## config.mk

```make
export PLATFORM = asap7
export DESIGN_NAME = q_timing_queue_flat
export DESIGN_NICKNAME = d
export VERILOG_FILES = /design/src/rtl/q_timing_queue_if.sv /design/src/rtl/q_timing_queue.sv /design/src/flat_wrapper.sv
export SDC_FILE = /design/constraint.sdc
export NUM_CORES = 1
export LEC_CHECK = 0
export ABC_AREA = 0
export BUFFER_PORTS_ARGS = -buffer_cell BUFx2_ASAP7_75t_R
export CAP_MARGIN = 20
export CORE_ASPECT_RATIO = 0.8
export CORE_MARGIN = 1
export CORE_UTILIZATION = 45
export CORNER = BC
export DETAILED_ROUTE_END_ITERATION = 8
export GPL_TIMING_DRIVEN = 0
export PLACE_DENSITY = 0.69
export SETUP_SLACK_MARGIN = 30.0
export SLEW_MARGIN = 20
export SYNTH_ARGS = -nofsm -noshare
export SYNTH_HDL_FRONTEND = slang
export SYNTH_SLANG_ARGS = --single-unit
```

## constraint.sdc

```tcl
# times in ps, capacitances in fF
create_clock -name clk -period 490 [get_ports clk]
set_input_delay 49 -clock clk [delete_from_list [all_inputs] [get_ports clk]]
set_output_delay 49 -clock clk [all_outputs]
set_load 3 [all_outputs]
```

## src/rtl/q_timing_queue_if.sv

```systemverilog
// q_timing_queue_if
// Purpose : groups the two handshakes of the timing-point buffer.
//           The op side carries decoded quantum ops into the buffer.
//           The issue side carries released ops out to the pulse interface.
// Signals : op_valid/op_data (into the buffer), op_ready (out of the buffer),
//           issue_valid/issue_data/issue_ts (out of the buffer).
// Modports: master = decoder/pulse-interface side, slave = q_timing_queue.
interface q_timing_queue_if #(
   parameter int DATA_W = 32,
   parameter int TS_W   = 32
);
   logic              op_valid;
   logic [DATA_W-1:0] op_data;
   logic              op_ready;
   logic              issue_valid;
   logic [DATA_W-1:0] issue_data;
   logic [TS_W-1:0]   issue_ts;

   modport master (
      output op_valid, op_data,
      input  op_ready, issue_valid, issue_data, issue_ts
   );

   modport slave (
      input  op_valid, op_data,
      output op_ready, issue_valid, issue_data, issue_ts
   );
endinterface

```

## src/rtl/q_timing_queue.sv

```systemverilog
// q_timing_queue
// Purpose : timing-point buffer behind the instruction decoder. QWAIT/QWAITR
//           intervals accumulate into a saturating timeline timestamp; each
//           decoded op is tagged with the current timestamp and queued. The
//           head op is released once a free-running run timer reaches its
//           timestamp (at most one release per cycle).
// Ports   : clk, reset_n (async, active low)
//           q_time_write, q_time_sel, wait_imm, wait_reg : timeline advance
//           bus (q_timing_queue_if.slave) : op push and issue handshakes
//           run   : timer enable, also gates issue
//           flush : synchronous clear of FIFO, timeline and timer
//           timer, full, empty : status
//           late_err, ovf_err  : sticky error flags, cleared only by reset_n
// Option  : define Q_LATE_DROP_EN to discard late head entries instead of
//           issuing them.
module q_timing_queue #(
   parameter int DATA_W = 32,
   parameter int IMM_W  = 20,
   parameter int TS_W   = 32,
   parameter int DEPTH  = 8
) (
   input  logic              clk,
   input  logic              reset_n,
   input  logic              q_time_write,
   input  logic              q_time_sel,
   input  logic [IMM_W-1:0]  wait_imm,
   input  logic [TS_W-1:0]   wait_reg,
   q_timing_queue_if.slave   bus,
   input  logic              run,
   input  logic              flush,
   output logic [TS_W-1:0]   timer,
   output logic              full,
   output logic              empty,
   output logic              late_err,
   output logic              ovf_err
);
   localparam int                PTR_W   = $clog2(DEPTH);
   localparam int                CNT_W   = PTR_W + 1;
   localparam logic [CNT_W-1:0]  DEPTH_C = CNT_W'(DEPTH);
   localparam logic [CNT_W-1:0]  CNT_ONE = CNT_W'(1);
   localparam logic [PTR_W-1:0]  PTR_ONE = PTR_W'(1);
   localparam logic [TS_W-1:0]   TS_ONE  = TS_W'(1);
   localparam logic [TS_W-1:0]   TS_MAX  = {TS_W{1'b1}};

   logic [DATA_W-1:0] mem_data_q [DEPTH];
   logic [TS_W-1:0]   mem_ts_q   [DEPTH];

   logic [TS_W-1:0]   tl_ts_q, tl_ts_d;
   logic [TS_W-1:0]   timer_q, timer_d;
   logic [PTR_W-1:0]  wr_ptr_q, wr_ptr_d;
   logic [PTR_W-1:0]  rd_ptr_q, rd_ptr_d;
   logic [CNT_W-1:0]  count_q, count_d;
   logic              issue_valid_q, issue_valid_d;
   logic [DATA_W-1:0] issue_data_q, issue_data_d;
   logic [TS_W-1:0]   issue_ts_q, issue_ts_d;
   logic              late_err_q, late_err_d;
   logic              ovf_err_q, ovf_err_d;

   logic [TS_W-1:0]   interval_s;
   logic [TS_W-1:0]   sum_s;
   logic              carry_s;
   logic [DATA_W-1:0] head_data_s;
   logic [TS_W-1:0]   head_ts_s;
   logic              full_s, empty_s;
   logic              push_s, drop_s, pop_s, late_s, fire_s;

   // Datapath decode: interval select, saturating sum, FIFO head and handshake qualifiers.
   always_comb begin
      interval_s       = q_time_sel ? wait_reg : TS_W'(wait_imm);
      {carry_s, sum_s} = {1'b0, tl_ts_q} + {1'b0, interval_s};
      head_data_s      = mem_data_q[rd_ptr_q];
      head_ts_s        = mem_ts_q[rd_ptr_q];
      full_s           = (count_q == DEPTH_C);
      empty_s          = (count_q == {CNT_W{1'b0}});
      // Push is judged against the registered count, so a full FIFO rejects
      // the op even if the head pops in the same cycle.
      push_s           = bus.op_valid && !full_s && !flush;
      drop_s           = bus.op_valid && full_s && !flush;
      // Uses the pre-increment timer value.
      pop_s            = run && !empty_s && (head_ts_s <= timer_q) && !flush;
      late_s           = pop_s && (head_ts_s < timer_q);
`ifdef Q_LATE_DROP_EN
      fire_s           = pop_s && !late_s;
`else
      fire_s           = pop_s;
`endif
   end

   // Next-state logic; flush overrides everything except the sticky flags.
   always_comb begin
      tl_ts_d       = tl_ts_q;
      timer_d       = timer_q;
      wr_ptr_d      = wr_ptr_q;
      rd_ptr_d      = rd_ptr_q;
      count_d       = count_q;
      issue_valid_d = 1'b0;
      issue_data_d  = issue_data_q;
      issue_ts_d    = issue_ts_q;
      late_err_d    = late_err_q | late_s;
      ovf_err_d     = ovf_err_q | drop_s | (q_time_write & carry_s & !flush);
      if (flush) begin
         tl_ts_d  = {TS_W{1'b0}};
         timer_d  = {TS_W{1'b0}};
         wr_ptr_d = {PTR_W{1'b0}};
         rd_ptr_d = {PTR_W{1'b0}};
         count_d  = {CNT_W{1'b0}};
      end else begin
         if (q_time_write) begin
            tl_ts_d = carry_s ? TS_MAX : sum_s;
         end else begin
            tl_ts_d = tl_ts_q;
         end
         timer_d = run ? (timer_q + TS_ONE) : {TS_W{1'b0}};
         if (push_s) begin
            wr_ptr_d = wr_ptr_q + PTR_ONE;
         end else begin
            wr_ptr_d = wr_ptr_q;
         end
         if (pop_s) begin
            rd_ptr_d = rd_ptr_q + PTR_ONE;
         end else begin
            rd_ptr_d = rd_ptr_q;
         end
         if (fire_s) begin
            issue_valid_d = 1'b1;
            issue_data_d  = head_data_s;
            issue_ts_d    = head_ts_s;
         end else begin
            issue_valid_d = 1'b0;
         end
         case ({push_s, pop_s})
            2'b10:   count_d = count_q + CNT_ONE;
            2'b01:   count_d = count_q - CNT_ONE;
            default: count_d = count_q;
         endcase
      end
   end

   // Control and status registers.
   always_ff @(posedge clk or negedge reset_n) begin
      if (!reset_n) begin
         tl_ts_q       <= {TS_W{1'b0}};
         timer_q       <= {TS_W{1'b0}};
         wr_ptr_q      <= {PTR_W{1'b0}};
         rd_ptr_q      <= {PTR_W{1'b0}};
         count_q       <= {CNT_W{1'b0}};
         issue_valid_q <= 1'b0;
         issue_data_q  <= {DATA_W{1'b0}};
         issue_ts_q    <= {TS_W{1'b0}};
         late_err_q    <= 1'b0;
         ovf_err_q     <= 1'b0;
      end else begin
         tl_ts_q       <= tl_ts_d;
         timer_q       <= timer_d;
         wr_ptr_q      <= wr_ptr_d;
         rd_ptr_q      <= rd_ptr_d;
         count_q       <= count_d;
         issue_valid_q <= issue_valid_d;
         issue_data_q  <= issue_data_d;
         issue_ts_q    <= issue_ts_d;
         late_err_q    <= late_err_d;
         ovf_err_q     <= ovf_err_d;
      end
   end

   // FIFO storage; contents need no reset because the count gates every read.
   always_ff @(posedge clk) begin
      if (push_s) begin
         mem_data_q[wr_ptr_q] <= bus.op_data;
         mem_ts_q[wr_ptr_q]   <= tl_ts_q;
      end
   end

   assign bus.op_ready    = !full_s;
   assign bus.issue_valid = issue_valid_q;
   assign bus.issue_data  = issue_data_q;
   assign bus.issue_ts    = issue_ts_q;
   assign timer           = timer_q;
   assign full            = full_s;
   assign empty           = empty_s;
   assign late_err        = late_err_q;
   assign ovf_err         = ovf_err_q;
endmodule

```

## src/flat_wrapper.sv

```systemverilog
// flat-port wrapper written by rule: the top's interface ports become plain ports
module q_timing_queue_flat 
#(
   parameter int DATA_W = 32,
   parameter int IMM_W  = 20,
   parameter int TS_W   = 32,
   parameter int DEPTH  = 8
)
  (clk, reset_n, q_time_write, q_time_sel, wait_imm, wait_reg, run, flush, timer, full, empty, late_err, ovf_err, bus_op_valid, bus_op_data, bus_op_ready, bus_issue_valid, bus_issue_data, bus_issue_ts);
  q_timing_queue_if #(.DATA_W(DATA_W), .TS_W(TS_W)) bus_i ();
  input  logic clk;
  input  logic reset_n;
  input  logic q_time_write;
  input  logic q_time_sel;
  input  logic [IMM_W-1:0] wait_imm;
  input  logic [TS_W-1:0] wait_reg;
  input  logic run;
  input  logic flush;
  output logic [TS_W-1:0] timer;
  output logic full;
  output logic empty;
  output logic late_err;
  output logic ovf_err;
  input wire logic [$bits(bus_i.op_valid)-1:0] bus_op_valid;
  input wire logic [$bits(bus_i.op_data)-1:0] bus_op_data;
  output wire logic [$bits(bus_i.op_ready)-1:0] bus_op_ready;
  output wire logic [$bits(bus_i.issue_valid)-1:0] bus_issue_valid;
  output wire logic [$bits(bus_i.issue_data)-1:0] bus_issue_data;
  output wire logic [$bits(bus_i.issue_ts)-1:0] bus_issue_ts;
  assign bus_i.op_valid = bus_op_valid;
  assign bus_i.op_data = bus_op_data;
  assign bus_op_ready = bus_i.op_ready;
  assign bus_issue_valid = bus_i.issue_valid;
  assign bus_issue_data = bus_i.issue_data;
  assign bus_issue_ts = bus_i.issue_ts;
  q_timing_queue #(.DATA_W(DATA_W), .IMM_W(IMM_W), .TS_W(TS_W), .DEPTH(DEPTH)) u_core (.clk(clk), .reset_n(reset_n), .q_time_write(q_time_write), .q_time_sel(q_time_sel), .wait_imm(wait_imm), .wait_reg(wait_reg), .bus(bus_i), .run(run), .flush(flush), .timer(timer), .full(full), .empty(empty), .late_err(late_err), .ovf_err(ovf_err));
endmodule
```

==> metrics.md, run 1 <==
| Metric | Value |
|---|---|
| Starting Density | 0.454 |
| Minimum clock period after layout | about 460 ps |
| Die area | between 1000 and 1500 µm² |
| Worst path arrival time | roughly 530 ps |
| Final Hold Fails | 0 |
| Nets | roughly 4300 |
| Hold crit path type | input port to flop |
| DR WL M3 | approximately 5.6 mm |
| Critical path's largest stage delay | slightly above 50 ps |
| Seq cells post-synth | 653 |
| Leading area contributor after synthesis | DFFHQNx1 |
| Max_slew headroom | 0.531 |
| M4 routed WL | about 2.1 mm |
| Gr busiest metal | M2 |
| Dpl ws | -83.1 ps |
| Synth Instances | approximately 3800 |
| Maximum vdd drop | approximately 4.1 mV |
| Worst skew pair latency | a little under 80 ps |
| Clock Tree Root | BUFx8 |
| R2R cell count | 18 |
| Share of cells above drive strength 1 | 0.372 |
| Crit path cell chain | BUFx6f > AND2x2 > BUFx3 > OA211x2 > OR4x2 > XNOR2x2 > AND4x1 > AND3x1 > AND4x2 > NAND2x2 > NAND2x2 > BUFx6f > OA21x2 > FAx1 > BUFx3 > OR4x1 > AO21x1 > NAND2x1 |
| Clock transition at the registers of the reported paths | ~21 ps |
| Synth Warn # | 1 |
| Pin count of the biggest net entering global routing | 49 |
| Tot Pwr | 5680 µW |
| Number of max-cap violations | 0 |
| Setup TNS | 0 ps |
| Crit Path Class | flop to flop |
| Crit start category | flop |
| Setup crit end kind | flop |
| First-pass GRT wire length | approximately 19 mm |
| Most frequent cells in the layout | NAND2x1, DFFHQNx1, BUFx2 |
| Total number of vias | approximately 37000 |
| Vias per cell | just over 8 |
| Vias in the first global route | 31000 |
| DRC | 0 |
| Async SR Flop Fraction | 0.216 |
| Fin. max-slew vios | 0 |
| Sum of routed wire segments on M2 | around 5.5 mm |
| 1st-iter DRT viols | 940 |
| Layout area overhead | 11.4% |
| Grt M3 use | 0.227 |
| Main synth FF type | DFFHQNx1 |
| GRT M4 Usage | 0.0541 |
| Remaining global-route overflow | 0 |
| CTS Sinks | 653 |
| # setup viols final | 0 |
| Synth Area per Inst | 0.128 µm² |
| Commonest non-fill, non-tap cell in the layout | NAND2x1 |
| CTS buffer count | 35 |
| CP required | approximately 560 ps |
| Die extent in x | 38.7 µm |
| Antenna Cells | 0 |
| Library cells used by synthesis | 47 |
| Post-synthesis sequential area ratio | 0.419 |
| Top cell type's share of synthesized area | 0.308 |
| Pre-antenna DRT Iters | 5 |
| Total power divided by cell area | between 10000 and 15000 nW/µm² |
| Final ANT Viol Nets | 0 |
| RSZ-0062 raised after global routing | yes |
| GPL Wtd Cong | slightly above 0.6 |
| Clock Skew | between 10 and 15 ps |
| Floorplan row count | around 110 |
| Status | finished, final reports clean |
| H-tree depth | 2 |
| Gr usage total | 0.130 |
| IO Port Bufs | 191 |
| Crit path max fanout | 10 |
| P_leak | roughly 0.37 µW |
| Die Y | 31.3 µm |
| CTS tree | built |
| Synthesized cell area | between 400 and 500 µm² |
| Synth top area cells | DFFHQNx1, DFFASRHQNx1, NAND2x1 |
| Final worst setup slack | around 30 ps |
| Slowest library cell on the worst path | DFFASRHQNx1 |
| CTS Buffer Depth | 3 |
| Placed Cells | about 4400 |
| Hold depth | 3 |
| Period utilization | 0.939 |
| # IOs | slightly below 200 |
| Core Area | between 1000 and 1500 µm² |
| F_max | between 2000 and 2500 MHz |
| Routed wire length | approximately 13 mm |
| Dpl hpwl | 9.79 mm |
| M2 usage | 0.344 |
| Layout Cells excl Fill | around 4500 |
| Routed WL per cell | about 3 µm |
| Worst slew pin tran | between 150 and 200 ps |
## layout make-up
class | instances | area (µm²)
tie | 141 | 6.17
buffer | 276 | 23.6
tap | 271 | 7.90
fill | 5543 | 528
clock inverter | 9 | 1.47
timing repair buffer | 264 | 20.6
clock buffer | 54 | 14.6
inverter | 341 | 15.1
sequential | 653 | 203
multi-input combinational | 2505 | 247
## power breakdown
| part | leakage, µW | switching (µW) | total (µW) | internal (µW) |
|---|---|---|---|---|
| Sequential | 0.0888 | 238 | 2650 | 2420 |
| Combinational | 0.266 | 634 | 1430 | 798 |
| Clock | 0.0151 | 752 | 1600 | 845 |
## synth_stat cells (2+ instances only)
master and number:
DFFASRHQNx1 141, AND2x2 262, AND4x1 14, OAI21x1 31
OR4x1 15, AND3x1 124, OA21x2 292, OA22x2 3
NOR3x1 2, AND5x1 5, DFFHQNx1 512, BUFx2 275
AOI211x1 6, AO31x2 2, NAND3x1 2, AOI22x1 4
INVx1 341, XNOR2x2 66, OR2x2 54, OR3x1 88
AO32x1 9, OA33x2 7, NAND2x1 533, OA222x2 2
OA211x2 187, AO22x1 5, AO221x1 7, AOI221x1 6
AO211x2 2, NOR2x1 172, AOI21x1 82, AO33x2 28
OR5x1 4, FAx1 2, MAJx2 31, AO21x1 437
XOR2x2 13
## worst max-delay path, delay by kind of cell, from the launching register on
| family | cells | cell delay, ps |
|---|---|---|
| flops | 1 | 52 |
| buf+inv | 4 | 76 |
| compound gates | 3 | 66 |
| fa+ha+maj | 1 | 16 |
| xor+xnor | 1 | 27 |
| simple gates | 9 | 197 |
## per-layer routing
layer | share of wire | vias up
M1 | - | 13300
M2 | 0.41 | 20400
M3 | 0.41 | 2739
M4 | 0.16 | 229
M5 | 0.018 | 6
M6 | 0.00015 | 2
M7 | 0.00030 | -
## logic make-up after synthesis
kind of cell             synth area share
adder cells (fa/ha/maj)           0.00924
buffers and inverters              0.0725
AND/OR/NAND/NOR                     0.234
AO/OA/AOI/OAI                       0.240
other                           0.0000903
XOR/XNOR                           0.0262
flip-flops                          0.419
## timing repair
item	in CTS	in global routing
setup endpoints to repair	74	63
resized for setup	84	59
endpoints found under the hold margin	206	0
cloned	0	3
pin swaps	9	25
hold buffers	36	0
setup buffers	16	15
## metrics by stage
| step | hold WS (ps) | util | instance area [µm²] |
|---|---|---|---|
| 3_3_place_gp | 34.8 | 0.480 | 512 |
| 5_1_grt | 1.64 | 0.505 | 539 |
| 6_report | 4.04 | 0.505 | 539 |
| 2_1_floorplan | 32.1 | - | 490 |
| 3_5_place_dp | 35.1 | 0.481 | 513 |
| 4_1_cts | 1.19 | 0.501 | 535 |
## flip-flops by register name (all words and copies together) (netlist names), 4 cells and up
register,cells
u_core.bus.issue_data,32
u_core.bus.issue_ts,32
u_core.count_q,4
u_core.mem_data_q,256
u_core.mem_ts_q,256
u_core.timer,32
u_core.tl_ts_q,32
## final timing paths
kind | startpoint | slack [ps] | to
hold reg to reg | u_core.mem_ts_q[6][6] | 35 | u_core.mem_ts_q[6][6]
setup reg to reg | u_core.rd_ptr_q[2] | 30 | u_core.count_q[2]
max in group asynchronous | reset_n | 388 | u_core.timer[19]
setup / recovery | u_core.rd_ptr_q[2] | 30 | u_core.count_q[2]
hold / removal | bus_op_valid | 4 | u_core.ovf_err
min in group asynchronous | reset_n | 4 | u_core.bus.issue_data[23]
Note: power is estimated with default switching activity, not from simulation.
==> run 2: changes to the inputs <==
Settings changed: ABC_AREA 0 to 1, CTS_BUF_LIST set to BUFx4_ASAP7_75t_R.
Clock period 490 ps to 470 ps, I/O delays scaled along.
==> run 2 against run 1 <==
Die area up 9.8%; sequential power up 8.7%; sequential share of layout area down 2.9 points; total power up 20%; area after synthesis up 10%; routed wire length up 10%; count of clock-buffer cells in the layout up 107; critical path type unchanged; largest cell class unchanged.
==> metrics.md, run 2 <==
| Metric | Value |
|---|---|
| Routed wire length | 14.8 mm (+10%) |
| Tot Pwr | 6800 µW (+20%) |
| 1st-iter DRT viols | 609 (-35%) |
| Commonest cells in the netlist | INVx1, NOR2x1, DFFHQNx1 |
| Total number of vias | 40200 (+9.5%) |
| Max_slew headroom | 0.532 (+0.00143) |
| Pre-antenna DRT Iters | 4 (-1) |
| Synthesized cell area | 535 µm² (+10%) |
| Hold crit path type | input port to flop |
| Layout Cells excl Fill | 5261 (+17%) |
| Vias in the first global route | 34100 (+10%) |
| Worst slew pin tran | 150 ps (-0.457 ps) |
| Fin. max-slew vios | 0 (unchanged) |
| CTS Buffer Depth | 3 (unchanged) |
| Synth Warn # | 1 (unchanged) |
| F_max | 2380 MHz (+9.6%) |
| Maximum vdd drop | 3.23 mV (-21%) |
| CTS buffer count | 108 (+210%) |
| Number of max-cap violations | 0 (unchanged) |
| Die area | 1330 µm² (+9.8%) |
| Final Hold Fails | 0 (unchanged) |
| Setup crit end kind | flop |
| R2r endpoint | u_core.bus.issue_data[24] |
| Layout area overhead | 9.29% |
| Leading area contributor after synthesis | DFFHQNx1 |
| CTS Sinks | 653 (unchanged) |
| Async SR Flop Fraction | 0.216 (unchanged) |
| Hold depth | 4 (+1) |
| Die Y | 32.8 µm (+4.7%) |
| P_leak | 0.369 µW (-0.13%) |
| Crit Path Class | flop to flop |
| Remaining global-route overflow | 0 (unchanged) |
| CP required | 541 ps (-15 ps) |
| H-tree depth | 3 (+1) |
| Crit path cell chain | BUFx6f > INVx4 > BUFx2 > OAI21x1 > AND2x2 > NOR2x1 > OAI21x1 > NAND2x1 > NOR2x1 > NAND2x1 > NOR2x1 > NAND2x1 > AOI21x1 > OAI21x1 > BUFx3 > BUFx6f > BUFx6f > OA21x2 > AO21x2 |
| Crit start category | flop |
| Worst skew pair latency | 91 ps (+13 ps) |
| Share of cells above drive strength 1 | 0.251 (-0.121) |
| Total power divided by cell area | 11600 nW/µm² (+11%) |
| Slowest library cell on the worst path | DFFASRHQNx1 |
| RSZ-0062 raised after global routing | no |
| Critical path's largest stage delay | 43 ps (-9 ps) |
| Seq cells post-synth | 653 (unchanged) |
| Synth Area per Inst | 0.121 µm² (-5.8%) |
| # setup viols final | 0 (unchanged) |
| Placed Cells | 5041 (+15%) |
| DR WL M3 | 6.30 mm (+13%) |
| Clock Skew | 8.82 ps (-2.46 ps) |
| Top cell type's share of synthesized area | 0.279 (-0.0290) |
| Post-synthesis sequential area ratio | 0.379 (-0.0394) |
| Minimum clock period after layout | 420 ps (-40.2 ps) |
| Hold path endpoint | u_core.mem_data_q[6][22] |
| Count leader, synth | INVx1 |
| Commonest non-fill, non-tap cell in the layout | INVx1 |
| Library cells used by synthesis | 44 (-6.4%) |
| Top Metal Used | M6 |
| Clock Tree Root | BUFx4 |
| Clock transition at the registers of the reported paths | 15 ps (-6 ps) |
| Worst path arrival time | 491 ps (-36 ps) |
| IO Port Bufs | 190 (-0.52%) |
| Hold Path Origin | bus_op_data[22] |
| Period utilization | 0.893 (-0.0456) |
| Status | finished, final reports clean |
| Pin count of the biggest net entering global routing | 45 (-8.2%) |
| Die extent in x | 40.5 µm (+4.8%) |
| Synth Instances | 4425 (+17%) |
| Antenna Cells | 0 (unchanged) |
| First-pass GRT wire length | 21.2 mm (+11%) |
| R2R cell count | 19 (+1) |
| Gr usage total | 0.131 (+0.00167) |
| DRC | 0 (unchanged) |
| Routed WL per cell | 2.82 µm (-5.6%) |
| CTS tree | built |
| R2R Path Start | u_core.rd_ptr_q[1] |
| CTS resizes | 0 (-100%) |
| Most frequent cells in the layout | INVx1, NOR2x1, DFFHQNx1 |
| Core Area | 1170 µm² (+10%) |
| Floorplan row count | 113 (+4.6%) |
| Main synth FF type | DFFHQNx1 |
| Nets | 4992 (+16%) |
| Final ANT Viol Nets | 0 (unchanged) |
| Sum of routed wire segments on M2 | 6.08 mm (+11%) |
| R2R setup slack | 50 ps (+20 ps) |
| M4 routed WL | 2.17 mm (+1.4%) |
| # IOs | 193 (unchanged) |
| Synth top area cells | DFFHQNx1, NOR2x1, DFFASRHQNx1 |
| Setup TNS | 0 ps (unchanged) |
| Starting Density | 0.455 (+0.00149) |
| GPL Wtd Cong | 0.622 (+2.9%) |
| Biggest regs | u_core.mem_data_q (256), u_core.mem_ts_q (256) |
| Vias per cell | 7.64 (-6.1%) |
| Crit path max fanout | 10 (unchanged) |
| Dpl hpwl | 11.1 mm (+13%) |
==> run 2: changes by cell type after synthesis, moves of 115 or more <==
| cell | previous run | this run |
|---|---|---|
| NOR2x1 | 172 | 666 |
| INVx1 | 341 | 685 |
| OAI21x1 | 31 | 243 |
| OA211x2 | 187 | 1 |
| AND2x2 | 262 | 78 |
| AOI21x1 | 82 | 201 |
| NAND2x1 | 533 | 418 |
==> run 2: layer usage <==
metal / track usage / vias up
M1: - / 14800
M7: 0 / -
M4: 0.0556 / 310
M2: 0.340 / 22200
M6: 0 / 0
M5: 0.0172 / 6
M3: 0.234 / 2852
==> run 2: logic make-up (layout without fill, tap and decap cells) <==
| family | Yosys count | count (layout) | synth area share |
|---|---|---|---|
| compound gates | 1444 | 1444 | 0.279 |
| buf+inv | 966 | 1379 | 0.102 |
| other cells | 1 | 141 | 0.0000818 |
| xor+xnor | 46 | 46 | 0.0139 |
| simple gates | 1311 | 1311 | 0.224 |
| fa+ha+maj | 4 | 4 | 0.00125 |
| flops | 653 | 653 | 0.379 |
==> run 2: cell type report <==
type / instances / area, µm²
multi-input cells: 2805 / 277
clock inverters: 28 / 1.72
repair buffers: 224 / 17.1
well taps: 283 / 8.25
inverters: 694 / 30.6
fillers: 6371 / 590
plain buffers: 272 / 24.2
clock buffers: 161 / 16.4
tie cells: 141 / 6.17
flip-flops and latches: 653 / 203
==> run 2: worst max-delay path by stage <==
stage                  startpoint                        end  depth (start not counted)
2_1_floorplan  u_core.rd_ptr_q[0]          u_core.count_q[2]                         20
3_3_place_gp                flush          u_core.count_q[2]                         16
3_5_place_dp                flush          u_core.count_q[2]                         16
4_1_cts        u_core.rd_ptr_q[0]          u_core.count_q[2]                         20
5_1_grt        u_core.rd_ptr_q[2]          u_core.count_q[2]                         19
6_report       u_core.rd_ptr_q[1]  u_core.bus.issue_data[24]                         19
==> run 2: critical path, delay by kind of cell (launching register included) <==
family / cells / cell delay [ps]
compound gates: 6 / 102
simple gates: 7 / 112
flops: 1 / 43
buf+inv: 6 / 123
==> run 2: power breakdown <==
group          leakage, µW  switching (µW)  internal [µW]  total [µW]
Combinational        0.262            1270           1020        2290
Sequential          0.0938             200           2680        2880
Clock               0.0133             808            826        1630
==> run 2: through the flow <==
step / hold slack, ps / cell area, µm² / utilization / worst slack (ps)
after floorplan: 30.1 / 541 / - / 87.6
after global placement: 36.4 / 563 / 0.479 / 25.8
after detailed placement: 36.8 / 564 / 0.480 / 22.5
after CTS: 0.290 / 584 / 0.497 / 40.6
after global routing: 0.0859 / 584 / 0.497 / 37.2
final: 7.15 / 584 / 0.497 / 50.2
==> run 2: timing repair <==
action / 4_1_cts / 5_1_grt
setup buffers: 1 / 2
endpoints found under the hold margin: 96 / 13
pin swaps: 1 / 0
hold buffers: 21 / 7
cloned: 0 / 0
endpoints found under the setup margin: 1 / 2
==> run 3: changes to the inputs <==
Settings changed: CTS_BUF_LIST BUFx4_ASAP7_75t_R to not set.
==> run 3 against run 2 <==
Maximum frequency down 2.7%; global-route usage down 0.23 points; core utilization down 0.39 points; die area unchanged; count of clock-buffer cells in the layout down 111; sequential share of layout area increased by 0.28 points; flip-flop and latch count unchanged; critical path type unchanged.
==> metrics.md, run 3 (synthesized netlist as in run 2, its figures left out) <==
| Metric | Value |
|---|---|
| Fin. max-slew vios | 0 (unchanged) |
| Setup TNS | 0 ps (unchanged) |
| Routed WL per cell | 2.87 µm (+1.6%) |
| # setup viols final | 0 (unchanged) |
| Gr usage total | 0.129 (-0.00229) |
| Setup crit end kind | flop |
| Critical path's largest stage delay | 44 ps (about the same) |
| Core Area | 1170 µm² (unchanged) |
| Pre-antenna DRT Iters | 4 (unchanged) |
| Antenna Cells | 0 (unchanged) |
| Routed wire length | 14.7 mm (-1.3%) |
| Biggest regs | u_core.mem_data_q (256), u_core.mem_ts_q (256) |
| CTS Sinks | 653 (unchanged) |
| IO Port Bufs | 190 (unchanged) |
| Hold crit path type | input port to flop |
| CTS Buffer Depth | 3 (unchanged) |
| Worst skew pair latency | 76 ps (-15 ps) |
| DR WL M3 | 6.29 mm (-0.17%) |
| Commonest non-fill, non-tap cell in the layout | INVx1 |
| GPL Wtd Cong | 0.622 (unchanged) |
| H-tree depth | 2 (-1) |
| Nets | 4902 (-1.8%) |
| Layout Cells excl Fill | 5114 (-2.8%) |
| # IOs | 193 (unchanged) |
| M4 routed WL | 1.99 mm (-8.4%) |
| Final Hold Fails | 0 (unchanged) |
| Clock Tree Root | BUFx8 |
| Slowest library cell on the worst path | DFFASRHQNx1 |
| Worst slew pin tran | 162 ps (+12.5 ps) |
| Sum of routed wire segments on M2 | 6.07 mm (about the same) |
| Vias in the first global route | 33400 (-2.1%) |
| Floorplan row count | 113 (unchanged) |
| Clock Skew | 9.49 ps (+0.670 ps) |
| RSZ-0062 raised after global routing | no |
| Layout area overhead | 8.43% |
| Fill cell count | 6289 (-1.3%) |
| Dpl hpwl | 11.1 mm (unchanged) |
| Vias per cell | 7.70 (+0.79%) |
| F_max | 2320 MHz (-2.7%) |
| Die extent in x | 40.5 µm (unchanged) |
| P_leak | 0.369 µW (+0.14%) |
| Reg area | 203 µm² (unchanged) |
| DRC | 0 (unchanged) |
| Crit path max fanout | 10 (unchanged) |
| Placed Area | 564 µm² (unchanged) |
| Number of max-cap violations | 0 (unchanged) |
| Starting Density | 0.455 (unchanged) |
| Finished Cell Area | 580 µm² (-0.79%) |
| Hold Worst Slack | 5.30 ps (-1.85 ps) |
| Remaining global-route overflow | 0 (unchanged) |
| Most frequent cells in the layout | INVx1, NOR2x1, DFFHQNx1 |
| Die area | 1330 µm² (unchanged) |
| CTS buffer count | 35 (-68%) |
| CTS resizes | 0 (unchanged) |
| Total power divided by cell area | 11700 nW/µm² (+0.37%) |
| Total number of vias | 39400 (-2.0%) |
| Pin count of the biggest net entering global routing | 45 (unchanged) |
| Multi-input gate area | 277 µm² (unchanged) |
| Final ANT Viol Nets | 0 (unchanged) |
| Worst path arrival time | 490 ps (about the same) |
| CP required | 528 ps (-13 ps) |
| Share of cells above drive strength 1 | 0.229 (-0.0222) |
| Crit Path Class | flop to flop |
| Period utilization | 0.918 (+0.0252) |
| Die Y | 32.8 µm (unchanged) |
| Max_slew headroom | 0.493 (-0.0391) |
| First-pass GRT wire length | 20.9 mm (-1.3%) |
| Status | finished, final reports clean |
| Minimum clock period after layout | 432 ps (+11.8 ps) |
| 1st-iter DRT viols | 713 (+17%) |
| Crit start category | flop |
| Crit path cell chain | BUFx6f > INVx4 > BUFx2 > OAI21x1 > AND2x2 > NOR2x1 > OAI21x1 > NAND2x1 > NOR2x1 > NAND2x1 > NOR2x1 > NAND2x1 > AOI21x1 > OAI21x1 > BUFx3 > BUFx2 > OA21x2 > AO21x1 |
| Placed Cells | 5041 (unchanged) |
| Clock transition at the registers of the reported paths | 17 ps (+2 ps) |
| Maximum vdd drop | 4.13 mV (+28%) |
| CTS tree | built |
## run 3: changes by cell type in the layout (fill, tap and decap cells not counted), moves of 4 or more
| cell | change |
|---|---|
| BUFx4 | -161 |
| BUFx4f | +4 |
| BUFx8 | +6 |
| BUFx16f | +30 |
| BUFx12 | +4 |
| INVx2 | -19 |
| BUFx2 | -16 |
## run 3: cell type report
class / instances / area share
Buffer: 272 / 0.0417
Inverter: 694 / 0.0527
Tap cell: 283 / 0.0142
Tie cell: 141 / 0.0106
Multi-Input combinational cell: 2805 / 0.478
Clock inverter: 9 / 0.00199
Sequential cell: 653 / 0.350
Timing Repair Buffer: 207 / 0.0275
Clock buffer: 50 / 0.0235
## run 3: timing repair
action                                 CTS  global route
setup buffers                            1             4
setup endpoints to repair                1             1
hold buffers                             9             0
pin swaps                                1             1
endpoints found under the hold margin   25             0
## run 3: final timing paths
check / startpoint / to / slack, ps / cells past startpoint
worst max register to register: u_core.rd_ptr_q[1] / u_core.bus.issue_data[30] / 38 / 18
worst min register to register: u_core.mem_ts_q[7][17] / u_core.mem_ts_q[7][17] / 37 / 1
min in group asynchronous: reset_n / u_core.bus.issue_data[7] / 8 / 4
max in group asynchronous: reset_n / u_core.tl_ts_q[26] / 362 / 5
worst max-delay path: u_core.rd_ptr_q[1] / u_core.bus.issue_data[30] / 38 / 18
worst min-delay path: flush / u_core.rd_ptr_q[2] / 5 / 3
## run 3: routing by layer
metal,share of wire,GRT usage,up-vias
M2,0.41,0.336,21900
M4,0.14,0.0476,225
M1,-,-,14600
M7,0,0,-
M3,0.43,0.234,2650
M6,0.0046,0.00349,0
M5,0.016,0.0142,16
## run 3: worst max-delay path, delay by kind of cell, from the launching register on
family	cells	cell delay, ps
AO/OA/AOI/OAI	6	108
buffers and inverters	5	123
flip-flops	1	44
AND/OR/NAND/NOR	7	112
## run 3: report_power, final
part / internal [µW] / switching (µW)
registers: 2680 / 199
logic: 1010 / 1270
clock network: 829 / 784
## run 3: stage by stage
| step | power, µW | worst slack, ps | util |
|---|---|---|---|
| 3_5_place_dp | 5210 | 22.5 | 0.480 |
| 4_1_cts | 6760 | 46.0 | 0.493 |
| 2_1_floorplan | 4810 | 87.6 | - |
| 3_3_place_gp | 5190 | 25.8 | 0.479 |
| 6_report | 6770 | 38.4 | 0.494 |
| 5_1_grt | 6940 | 30.0 | 0.494 |
